### config.mk
export PLATFORM = asap7
export DESIGN_NAME = instr_sequencer
export DESIGN_NICKNAME = d
export VERILOG_FILES = /design/src/rtl/instr_sequencer.sv
export SDC_FILE = /design/constraint.sdc
export NUM_CORES = 1
export LEC_CHECK = 0
export BUFFER_PORTS_ARGS = -buffer_cell BUFx2_ASAP7_75t_R
export CORE_ASPECT_RATIO = 1.2
export CORE_MARGIN = 1.2
export CORE_UTILIZATION = 32
export CORNER = WC
export CTS_BUF_LIST = BUFx16f_ASAP7_75t_R
export DETAILED_ROUTE_END_ITERATION = 6
export GPL_TIMING_DRIVEN = 0
export PLACE_DENSITY = 0.66
export SYNTH_ARGS = -nofsm -noshare
export SYNTH_HDL_FRONTEND = slang
export SYNTH_SLANG_ARGS = --single-unit
### constraint.sdc
# times in ps, capacitances in fF
create_clock -name clk -period 953 [get_ports clk]
set_clock_uncertainty 15 [all_clocks]
set_input_delay 190.6 -clock clk [delete_from_list [all_inputs] [get_ports clk]]
set_output_delay 190.6 -clock clk [all_outputs]
set_load 0.5 [all_outputs]
### src/rtl/instr_sequencer.sv
// Micro-state sequencer and instruction register for the multicycle 8-bit CPU.
// Every state or IR update is gated by cycleEn, which requires memory readiness and the step enable.
module instr_sequencer #(
  parameter int DATA_WIDTH   = 8,
  parameter int INSTR_WIDTH  = 16,
  parameter int OPCODE_WIDTH = 4,
  parameter int FUNC_WIDTH   = 4,
  parameter int STATE_WIDTH  = 3,
  parameter int COUNT_WIDTH  = 8
) (
  input  logic                    clk,
  input  logic                    reset,
  input  logic                    stepEn,
  input  logic                    memAccess,
  input  logic                    memReady,
  input  logic [DATA_WIDTH-1:0]   memReadData,
  input  logic                    resetState,
  input  logic                    instrRegLowWriteEn,
  input  logic                    instrRegHighWriteEn,
  output logic [STATE_WIDTH-1:0]  state,
  output logic [INSTR_WIDTH-1:0]  instr,
  output logic [OPCODE_WIDTH-1:0] opcode,
  output logic [FUNC_WIDTH-1:0]   func,
  output logic                    cycleEn,
  output logic                    instrValid,
  output logic                    retire,
  output logic [COUNT_WIDTH-1:0]  retireCount,
  output logic                    seqFault
);

  logic [STATE_WIDTH-1:0] r_state;
  logic [INSTR_WIDTH-1:0] r_instr;
  logic                   r_instr_valid;
  logic [COUNT_WIDTH-1:0] r_retire_count;
  logic                   r_seq_fault;
  logic                   w_cycle_en;
  logic                   w_retire;
  logic                   w_state_last;

  assign w_cycle_en   = stepEn & (~memAccess | memReady);
  assign w_retire     = w_cycle_en & resetState;
  assign w_state_last = (r_state == {STATE_WIDTH{1'b1}});

  always_ff @(posedge clk) begin
    if (reset) begin
      r_state        <= '0;
      r_instr        <= '0;
      r_instr_valid  <= 1'b0;
      r_retire_count <= '0;
      r_seq_fault    <= 1'b0;
    end else if (w_cycle_en) begin
      // Running past the last state without resetState means the decoder lost track.
      if (resetState) begin
        r_state <= '0;
      end else if (w_state_last) begin
        r_state     <= '0;
        r_seq_fault <= 1'b1;
      end else begin
        r_state <= r_state + 1'b1;
      end

      // High-byte load comes last so that a simultaneous dual load leaves instrValid set.
      if (instrRegLowWriteEn) begin
        r_instr[DATA_WIDTH-1:0] <= memReadData;
        r_instr_valid           <= 1'b0;
      end
      if (instrRegHighWriteEn) begin
        r_instr[INSTR_WIDTH-1:DATA_WIDTH] <= memReadData;
        r_instr_valid                     <= 1'b1;
      end

      if (resetState) begin
        r_retire_count <= r_retire_count + 1'b1;
      end
    end
  end

  assign state       = r_state;
  assign instr       = r_instr;
  assign opcode      = r_instr[INSTR_WIDTH-1 -: OPCODE_WIDTH];
  assign func        = r_instr[FUNC_WIDTH-1:0];
  assign cycleEn     = w_cycle_en;
  assign instrValid  = r_instr_valid;
  assign retire      = w_retire;
  assign retireCount = r_retire_count;
  assign seqFault    = r_seq_fault;

endmodule

* Word level (Yosys, flattened, before mapping)
Index checks and enable logic that the tools add are counted.
** Storage, ports and cells
- Word-level logic and storage cells :: 24
- Output and inout port bits :: 39
- Bits in registers :: 29
- Bits of input ports :: 16
** Cells by class
- Mux-type cells :: 4
- Add/sub/neg operators :: 2
- Bitwise logic cells :: 5
- Reduce and logical (&&, ||, !) cells :: 6
- Equality and inequality tests :: 1
** Operators with widths (count)
- $add 8x1->8 const B :: 1
- $reduce_and 2->1 :: 4
- $mux 3 :: 2
- $add 3x1->3 const B :: 1
- $eq 3x3->1 const B :: 1
- $reduce_and 3->1 :: 1
- $and 1x1->1 :: 2
- $mux 1 :: 2
- $not 1->1 :: 2
- $reduce_bool 2->1 :: 1
- $or 1x1->1 :: 1

* Depth between registers and ports, before layout
Gate-level depths: netlist of the first run.
- Depth after elaboration :: 4
- Depth in mapped cells :: 7

* Least setup slack after synthesis of the first run
OpenSTA, ideal clock, no wires.
- Path kind :: in2out
- From :: input memAccess
- To :: output retire
- Slack :: 473.2 ps
- Stages :: 3
- Required time :: 747.4 ps
- Arrival time :: 274.2 ps
- Buffers on the path :: 1
- Cells stage by stage :: INVx1 > OA211x2 > BUFx3
** On the way
- Longest elaborated chain between the ends :: 4
** Ends and longest elaborated chain
- from (decl) :: RTL line 14 : input logic memAccess,
- $not 1->1 :: RTL line 40 : assign w_cycle_en = stepEn & (~memAccess | memReady);
- $or 1x1->1 :: RTL line 40
- $and 1x1->1 :: RTL line 40
- $and 1x1->1 :: RTL line 41 : assign w_retire = w_cycle_en & resetState;
- to (decl) :: RTL line 26 : output logic retire,
No other way between the ends.

* Worst setup path after layout of the first run
Same ends and word-level chain as after synthesis.

==> impl_metrics.tcl, run 1 <==
set metrics [dict create \
    portBuffers 53 \
    netlist_area_um2 22.25 \
    antenna_cells 0 \
    crit_path_frequent_cell "BUFx2" \
    start_kind "input pin" \
    crit_path_cell_trace "BUFx2, INVx1, OA211x2, BUFx3, BUFx2" \
    synth_cells 177 \
    crit_type "input pin to primary output" \
    ir_worst_vdd_mv 0.8962 \
    tightest_slew_ps 116.1 \
    critPathMaxStageDelay_ps 48 \
    synth_cell_type_count 29 \
    gr-usage-all-layers_pct 4.645 \
    cp.arrival_ps 354 \
    rows 33 \
    avgRoutedWirePerCell_um 1.396 \
    die_h_um 11.53 \
    syn_nets 193 \
    required_ps 747 \
    cts_hold_buf 0 \
    synthToLayoutAreaGrowth_pct 33.68 \
    grt_busiest_layer "M2" \
    detailroute.via_count 1564 \
    m4_usage_pct 2.762 \
    ys_top_cells_by_area "DFFHQNx1, OA211x2, BUFx2" \
    setup_violations 0 \
    wl_m4_um 45 \
    ios 55 \
    die_area_um2 115.5 \
    cp_max_fo 6 \
    vias_per_cell 5.162 \
    max_freq_ghz 1.786 \
    synth-warning-count 1 \
    grt_pass1_wl_um 684 \
    die_width_um 10.01 \
    cts_tree "built" \
    ys_seq_area_share_pct 38.01 \
    grt_overflow 0 \
    ys.flop_type "DFFHQNx1" \
    cp-end-kind "primary output" \
    rsz0062_at_grt "no" \
    clk_latency_ps 53 \
    ant_nets 0 \
    cts_sinks 29 \
    wl_m2_um 165 \
    clk_pin_slew_worst_paths_ps 13 \
    dpl_cell_area_um2 28.04 \
    first_pass_iters 2 \
    grt_max_degree 11 \
    num-nets-final 253 \
    final_hold_viol_count 0 \
    synth-seq-cells 29 \
    gr-usage-m3_pct 8.955 \
    p_per_area_mw_per_mm2 2832 \
    cts_buffers 5 \
    fin_area_um2 29.74 \
    slowest_stage "OA211x2" \
    cts-root-buf "BUFx16f" \
    fin_setup_tns_ps 0 \
    start_util_pct 33.03 \
    place_congestion 0.5079 \
    htree_levels 2 \
    hold_path_class "flip-flop to flip-flop" \
    outcome "completed" \
    drt-total-wl_um 423 \
    dp_hpwl_um 337.1 \
    drc_errors 0 \
    async_reset_ff_share_pct 0 \
    synthDominantCellAreaShare_pct 38.01 \
    clockBufferDepth 2 \
    grt_pass1_vias 1560 \
    synth.avg_cell_area_um2 0.1257 \
    leakage_nw 415.1 \
    wl_m3_um 193 \
    fin_crit_ps 559.8 \
    slew-limit-headroom_pct 63.71 \
    synth_top_area_cell "DFFHQNx1" \
    m2_usage_pct 9.114 \
    cts-resized-gates 0 \
    layout-drive-gt1-share_pct 53.59 \
    drt_iter0_markers 17 \
    core_um2 67.36 \
    drv_cap 0 \
    postCtsSetupBuffers 0 \
    drv_slew 0 \
    total_power_uw 84.23 \
    r2r_slack_ps 620 \
    period_share_pct 58.74 \
]
-- worst max-delay path: cells and delay by family --
kind | cells | cell delay (ps)
buffers and inverters | 4 | 115
AO/OA/AOI/OAI | 1 | 48
-- synth_stat cells (all sizes together) (3+ instances only) --
library cell  number
AOI21              4
DFFHQN            29
OR4                3
AO211              3
NOR2               4
AND3               3
OA211             18
AO21               8
INV               38
NAND2             19
BUF               33
-- cell type report --
cell class / instances / area, um^2
Tap cell: 66 / 1.925
Timing Repair Buffer: 53 / 3.864
Multi-Input combinational cell: 77 / 8.690
Inverter: 38 / 1.735
Buffer: 33 / 3.368
Clock buffer: 5 / 1.604
Sequential cell: 29 / 8.456
Clock inverter: 2 / 0.1021
Fill cell: 375 / 37.62
-- flip-flops by register name, indices dropped and copies added (netlist names) --
register and count:
state 3, seqFault 1, instr 16, retireCount 8, instrValid 1
-- path summary, 6_finish.rpt --
| kind | from | endpoint | depth (start not counted) |
|---|---|---|---|
| worst max-delay path | memAccess | retire | 5 |
| worst min-delay path | seqFault | seqFault | 1 |
| worst max register to register | retireCount[0] | retireCount[7] | 4 |
| worst min register to register | seqFault | seqFault | 1 |
-- kinds of logic after synthesis --
group	synth area share, %
compound gates	22.48
simple gates	15.86
flops	38.01
xor+xnor	0.7208
buf+inv	22.94
-- routing by layer --
layer / share of wire (%) / vias to the layer above
M2: 39 / 796
M5: 4.7 / 0
M7: 0 / -
M1: - / 665
M6: 0 / 0
M4: 11 / 27
M3: 46 / 76
-- stage by stage --
stage	hold WS [ps]	setup WS, ps	cells	utilization [%]
2_1_floorplan	60.92	473.2	177	-
5_1_grt	70.63	385.7	303	44.16
6_report	64.67	393.2	303	44.16
3_5_place_dp	65.58	392.9	296	41.62
4_1_cts	65.88	392.6	303	44.16
3_3_place_gp	63.90	393.0	296	41.62
-- where the power goes --
part	leakage, nW	switching (mW)	total [mW]	internal, mW
Combinational	302	0.00457	0.0120	0.00717
Clock	36.4	0.0121	0.0406	0.0285
Sequential	76.8	0.00102	0.0315	0.0304
Total	415	0.0177	0.0842	0.0661
-- placed cells by master, fill, tap and decap left out, types with 3 or more instances in the layout --
cell type,instances
NAND2x1,17
OR4x1,3
INVx2,3
BUFx16f,5
AOI21x1,4
INVx1,36
DFFHQNx1,29
AO21x1,7
NOR2x1,4
OA211x2,18
BUFx12f,4
BUFx2,78
AO211x2,3
(Power assumes the default switching activity.)
==> inputs of run 2 (changes only) <==
--- a/config.mk
+++ b/config.mk
@@ -5,6 +5,7 @@
 export SDC_FILE = /design/constraint.sdc
 export NUM_CORES = 1
 export LEC_CHECK = 0
+export ABC_AREA = 1
 export BUFFER_PORTS_ARGS = -buffer_cell BUFx2_ASAP7_75t_R
 export CORE_ASPECT_RATIO = 1.2
 export CORE_MARGIN = 1.2
@@ -13,7 +14,7 @@
 export CTS_BUF_LIST = BUFx16f_ASAP7_75t_R
 export DETAILED_ROUTE_END_ITERATION = 6
 export GPL_TIMING_DRIVEN = 0
-export PLACE_DENSITY = 0.66
+export PLACE_DENSITY = 0.67
 export SYNTH_ARGS = -nofsm -noshare
 export SYNTH_HDL_FRONTEND = slang
 export SYNTH_SLANG_ARGS = --single-unit
==> constraint.sdc (replaced) <==
# times in ps, capacitances in fF
create_clock -name clk -period 560 [get_ports clk]
set_clock_uncertainty 15 [all_clocks]
set_input_delay 112 -clock clk [delete_from_list [all_inputs] [get_ports clk]]
set_output_delay 112 -clock clk [all_outputs]
set_load 0.5 [all_outputs]
==> run 2 against run 1 <==
Compared with the run above:
- final area fell by 1.4%
- synthesized area down 2.2%
- largest cell class unchanged
- non-clock buffer count decreased by 20
- routed wire length decreased by 1.4%
==> impl_metrics.tcl, run 2 <==
set metrics [dict create \
    cts_sinks 29 \
    hold_path_class "flip-flop to flip-flop" \
    clk_pin_slew_worst_paths_ps 13 \
    setup_violations 0 \
    grt_max_degree 11 \
    outcome "completed" \
    antenna_cells 0 \
    preCtsSetupSlack_ps 126.0 \
    drc_errors 0 \
    slowest_stage "NOR2x2" \
    cp-end-kind "primary output" \
    p_per_area_mw_per_mm2 4810 \
    grt_pass1_wl_um 666 \
    crit_start "memAccess" \
    synthTopCellsByCount "INVx1, DFFHQNx1, NOR2x1" \
    cts_buffers 5 \
    ys_seq_area_share_pct 38.85 \
    die_width_um 9.929 \
    postCtsSetupBuffers 0 \
    hold_depth 1 \
    drv_cap 0 \
    r2r_slack_ps 230 \
    rsz0062_at_grt "no" \
    cts-root-buf "BUFx16f" \
    grt_pass1_vias 1491 \
    final_cell_mix "BUFx2, INVx1, DFFHQNx1, NOR2x1, AOI211x1" \
    netlist_area_um2 21.77 \
    wl_m4_um 43 \
    wl_m3_um 182 \
    largest_register_ff_count 16 \
    synth-seq-cells 29 \
    htree_levels 2 \
    synth_top_area_cell "DFFHQNx1" \
    slew-limit-headroom_pct 68.24 \
    ios 55 \
    crit_type "input pin to primary output" \
    final_cells 301 \
    cts-resized-gates 0 \
    synth_cells 175 \
    synth_cell_type_count 20 \
    min-delay-start "retireCount[1]" \
    critPathMaxStageDelay_ps 62 \
    cts_hold_buf 0 \
    drv_slew 0 \
    start_kind "input pin" \
    fin_setup_tns_ps 0 \
    syn_nets 191 \
    cts_tree "built" \
    start_util_pct 33.81 \
    yosysMostFrequentCell "INVx1" \
    avgRoutedWirePerCell_um 1.385 \
    crit_path_cell_trace "BUFx2, INVx1, OAI21x1, NOR2x2, BUFx2" \
    layout-drive-gt1-share_pct 37.13 \
    ant_nets 0 \
    drt_iter0_markers 7 \
    max_freq_ghz 2.306 \
    leakage_nw 365.3 \
    ys_top_cells_by_area "DFFHQNx1, AOI211x1, NOR2x1" \
    detailroute.via_count 1476 \
    place_congestion 0.5159 \
    gr-usage-all-layers_pct 4.631 \
    first_pass_iters 2 \
    layout_commonest_cell "BUFx2" \
    portBuffers 54 \
    fin_crit_ps 433.7 \
    hold-path-endpoint "retireCount[1]" \
    r2r-start "retireCount[1]" \
    die_area_um2 113.5 \
    async_reset_ff_share_pct 0 \
    ys.flop_type "DFFHQNx1" \
    cp_max_fo 9 \
    core_um2 64.39 \
    fillers 354 \
    dp_hpwl_um 331.6 \
    synthToLayoutAreaGrowth_pct 34.76 \
    timing.final.ws_setup_ps 126.3 \
    period_share_pct 77.45 \
    crit_path_frequent_cell "BUFx2" \
    synthDominantCellAreaShare_pct 38.85 \
    synth.avg_cell_area_um2 0.1244 \
    num-nets-final 252 \
    cp.arrival_ps 307 \
    timing.hold.ws_ps 80.39 \
    synth-warning-count 1 \
    die_h_um 11.44 \
    ir_worst_vdd_mv 1.543 \
    clockBufferDepth 2 \
    worstRegToRegCells 6 \
    final_hold_viol_count 0 \
    dp.cells 293 \
    drt-total-wl_um 417 \
    tightest_slew_ps 101.6 \
    wl_m2_um 161 \
    grt_overflow 0 \
    clk_latency_ps 54 \
    required_ps 433 \
    rows 32 \
    vias_per_cell 4.904 \
    r2r_end "retireCount[6]" \
    total_power_uw 141.1 \
]
==> run 2: changes by cell type after synthesis, moves of 3 or more <==
cell and delta:
AO211x2 -3, OR4x1 -3, INVx1 +8, AOI211x1 +14, BUFx2 -16, AND2x2 +6
NOR2x1 +23, AOI21x1 +4, NAND2x1 -6, OA211x2 -18, OAI21x1 +4
==> run 2: metal layers <==
metal  part of all wire (%)  up-vias  track usage (%)
M7                        0        -                0
M6                        0        0                0
M5                      7.0        0            2.660
M4                       10       32            2.881
M3                       44       70            8.223
M2                       39      728            9.192
M1                        -      646                -
==> run 2: area by class of cell <==
cell class                 instances  area, um^2  area share, %
clock buffer                       5       1.604          5.467
multi-input combinational         90       10.10          34.44
inverter                          44       1.939          6.610
sequential                        29       8.456          28.83
tap                               64       1.866          6.362
buffer                            12       1.268          4.324
timing repair buffer              54       3.937          13.42
clock inverter                     3      0.1604         0.5467
==> run 2: through the flow <==
step | utilization [%] | instance area [um^2]
after global routing | 45.56 | 29.34
after detailed placement | 42.82 | 27.57
after global placement | 42.82 | 27.57
after CTS | 45.56 | 29.34
after floorplan | - | 21.77
final | 45.56 | 29.34
==> run 2: report_power, final <==
group | switching [mW] | total [mW] | internal, mW
Clock | 0.0211 | 0.0701 | 0.0489
Combinational | 0.00911 | 0.0181 | 0.00877
Sequential | 0.00102 | 0.0529 | 0.0518
==> run 2: critical path: cells and delay by family <==
family / cells / cell delay, ps
buffers and inverters: 3 / 78
AND/OR/NAND/NOR: 1 / 62
AO/OA/AOI/OAI: 1 / 52
==> run 2: how the worst max path moves through the flow <==
| stage | to | slack, ps | cells after the start |
|---|---|---|---|
| after global placement | retire | 124 | 5 |
| after CTS | retire | 126 | 5 |
| after detailed placement | retire | 126 | 5 |
| after global routing | retire | 118 | 5 |
| final | retire | 126 | 5 |
| after floorplan | instr[3] | 188 | 7 |
==> run 2: logic make-up after synthesis <==
group / after synthesis / share of synthesized area (%)
AO/OA/AOI/OAI: 36 / 22.64
flip-flops: 29 / 38.85
buffers and inverters: 56 / 14.74
AND/OR/NAND/NOR: 53 / 23.04
XOR/XNOR: 1 / 0.7368
==> inputs of run 3 (changes only) <==
--- a/config.mk
+++ b/config.mk
@@ -14,7 +14,7 @@
 export CTS_BUF_LIST = BUFx16f_ASAP7_75t_R
 export DETAILED_ROUTE_END_ITERATION = 6
 export GPL_TIMING_DRIVEN = 0
-export PLACE_DENSITY = 0.67
+export PLACE_DENSITY = 0.69
 export SYNTH_ARGS = -nofsm -noshare
 export SYNTH_HDL_FRONTEND = slang
 export SYNTH_SLANG_ARGS = --single-unit
==> constraint.sdc (replaced) <==
# times in ps, capacitances in fF
create_clock -name clk -period 380 [get_ports clk]
set_clock_uncertainty 15 [all_clocks]
set_input_delay 76 -clock clk [delete_from_list [all_inputs] [get_ports clk]]
set_output_delay 76 -clock clk [all_outputs]
set_load 0.5 [all_outputs]
==> run 3 against run 2 <==
Compared with the run above:
- setup slack got worse by 110 ps
- count of clock-buffer cells in the layout did not move
- global-route usage rose by 0.13 points
- critical endpoint unchanged
==> impl_metrics.tcl, run 3 (synthesized netlist as in run 2, its figures left out) <==
set metrics [dict create \
    num-nets-final 252 \
    vias_per_cell 4.924 \
    ios 55 \
    slowest_stage "NOR2x2" \
    grt_pass1_wl_um 697 \
    path_buf_inv 3 \
    hold_path_class "input pin to flip-flop" \
    cts_tree "built" \
    clk_pin_slew_worst_paths_ps 14 \
    first_pass_iters 2 \
    die_h_um 11.44 \
    total_power_uw 208.8 \
    die_width_um 9.929 \
    setup_violations 0 \
    ir_worst_vdd_mv 2.001 \
    grt_pass1_vias 1615 \
    cts_buffers 5 \
    critPathMaxStageDelay_ps 62 \
    start_util_pct 33.81 \
    core_um2 64.39 \
    dp.cells 293 \
    ff_latch_area_um2 8.456 \
    max_freq_ghz 2.773 \
    leakage_nw 365.7 \
    antenna_cells 0 \
    avgRoutedWirePerCell_um 1.392 \
    wl_m3_um 188 \
    outcome "completed" \
    clk_latency_ps 54 \
    dp_hpwl_um 333.2 \
    crit_path_frequent_cell "BUFx2" \
    final_util_pct 45.58 \
    period_share_pct 94.90 \
    wl_m2_um 163 \
    drc_errors 0 \
    clockBufferDepth 2 \
    cts_hold_buf 0 \
    postCtsSetupBuffers 0 \
    crit_path_cell_trace "BUFx2, INVx1, OAI21x1, NOR2x2, BUFx2" \
    final_cell_mix "BUFx2, INVx1, DFFHQNx1, NOR2x1, AOI211x1" \
    start_kind "input pin" \
    cp.arrival_ps 270 \
    die_area_um2 113.5 \
    fin_crit_ps 360.6 \
    final_cells 301 \
    portBuffers 54 \
    htree_levels 2 \
    drt-total-wl_um 419 \
    timing.hold.ws_ps 51.76 \
    largest_register_ff_count 16 \
    required_ps 289 \
    final_hold_viol_count 0 \
    cts-root-buf "BUFx16f" \
    layout-drive-gt1-share_pct 37.55 \
    place_congestion 0.5060 \
    gr-usage-all-layers_pct 4.758 \
    synthToLayoutAreaGrowth_pct 34.83 \
    drv_slew 0 \
    layout_commonest_cell "BUFx2" \
    dpl_cell_area_um2 27.57 \
    tightest_slew_ps 101.0 \
    drv_cap 0 \
    fillers 362 \
    ant_nets 0 \
    rows 32 \
    multi_input_area_um2 10.10 \
    wl_m4_um 36 \
    crit_type "input pin to primary output" \
    crit_family "buffers and inverters" \
    grt_overflow 0 \
    cp_max_fo 9 \
    slew-limit-headroom_pct 68.43 \
    drt_iter0_markers 6 \
    cts_sinks 29 \
    rsz0062_at_grt "no" \
    cp-end-kind "primary output" \
    grt_max_degree 11 \
    cts-resized-gates 0 \
    p_per_area_mw_per_mm2 7113 \
    detailroute.via_count 1482 \
    fin_area_um2 29.35 \
]
run 3: cell count changes in the layout (fill, tap and decap cells not counted):
cell | previous run | this run
INVx1 | 44 | 43
INVx2 | 3 | 4
run 3: worst min-delay path, delay by kind of cell:
kind / cells / cell delay (ps)
buffers and inverters: 2 / 39
AOI/OAI and AO/OA: 1 / 23
run 3: layer usage:
layer  track usage, %  up-vias  part of all wire [%]
M2              9.045      726                    39
M3              9.310       78                    45
M5              2.193        0                   7.2
M7                  0        -                     0
M1                  -      646                     -
M4              2.774       32                   8.6
M6                  0        0                     0
run 3: final timing paths:
| path | cells past startpoint | slack [ps] | startpoint | to |
|---|---|---|---|---|
| min | 3 | 52 | memReadData[6] | instr[14] |
| min reg2reg | 1 | 84 | retireCount[1] | retireCount[1] |
| max reg2reg | 6 | 45 | retireCount[1] | retireCount[6] |
| max | 5 | 19 | memAccess | retire |
run 3: report_power, final:
part | total, mW | internal [mW] | switching, mW
combinational | 0.0265 | 0.0129 | 0.0134
sequential | 0.0779 | 0.0763 | 0.00156
clock | 0.104 | 0.0722 | 0.0320
run 3: layout make-up:
cell class / instances / area share, %
buffer: 12 / 4.322
clock buffer: 5 / 5.464
clock inverter: 3 / 0.5961
inverter: 44 / 6.607
multi-input combinational: 90 / 34.43
sequential: 29 / 28.81
tap: 64 / 6.359
timing repair buffer: 54 / 13.41
run 3: per-stage QoR:
| stage | setup WS (ps) | setup TNS [ps] |
|---|---|---|
| 2_1_floorplan | 43.59 | 0 |
| 3_3_place_gp | -0.3521 | -0.3521 |
| 3_5_place_dp | -1.349 | -1.349 |
| 4_1_cts | 16.73 | 0 |
| 5_1_grt | 6.846 | 0 |
| 6_report | 19.39 | 0 |
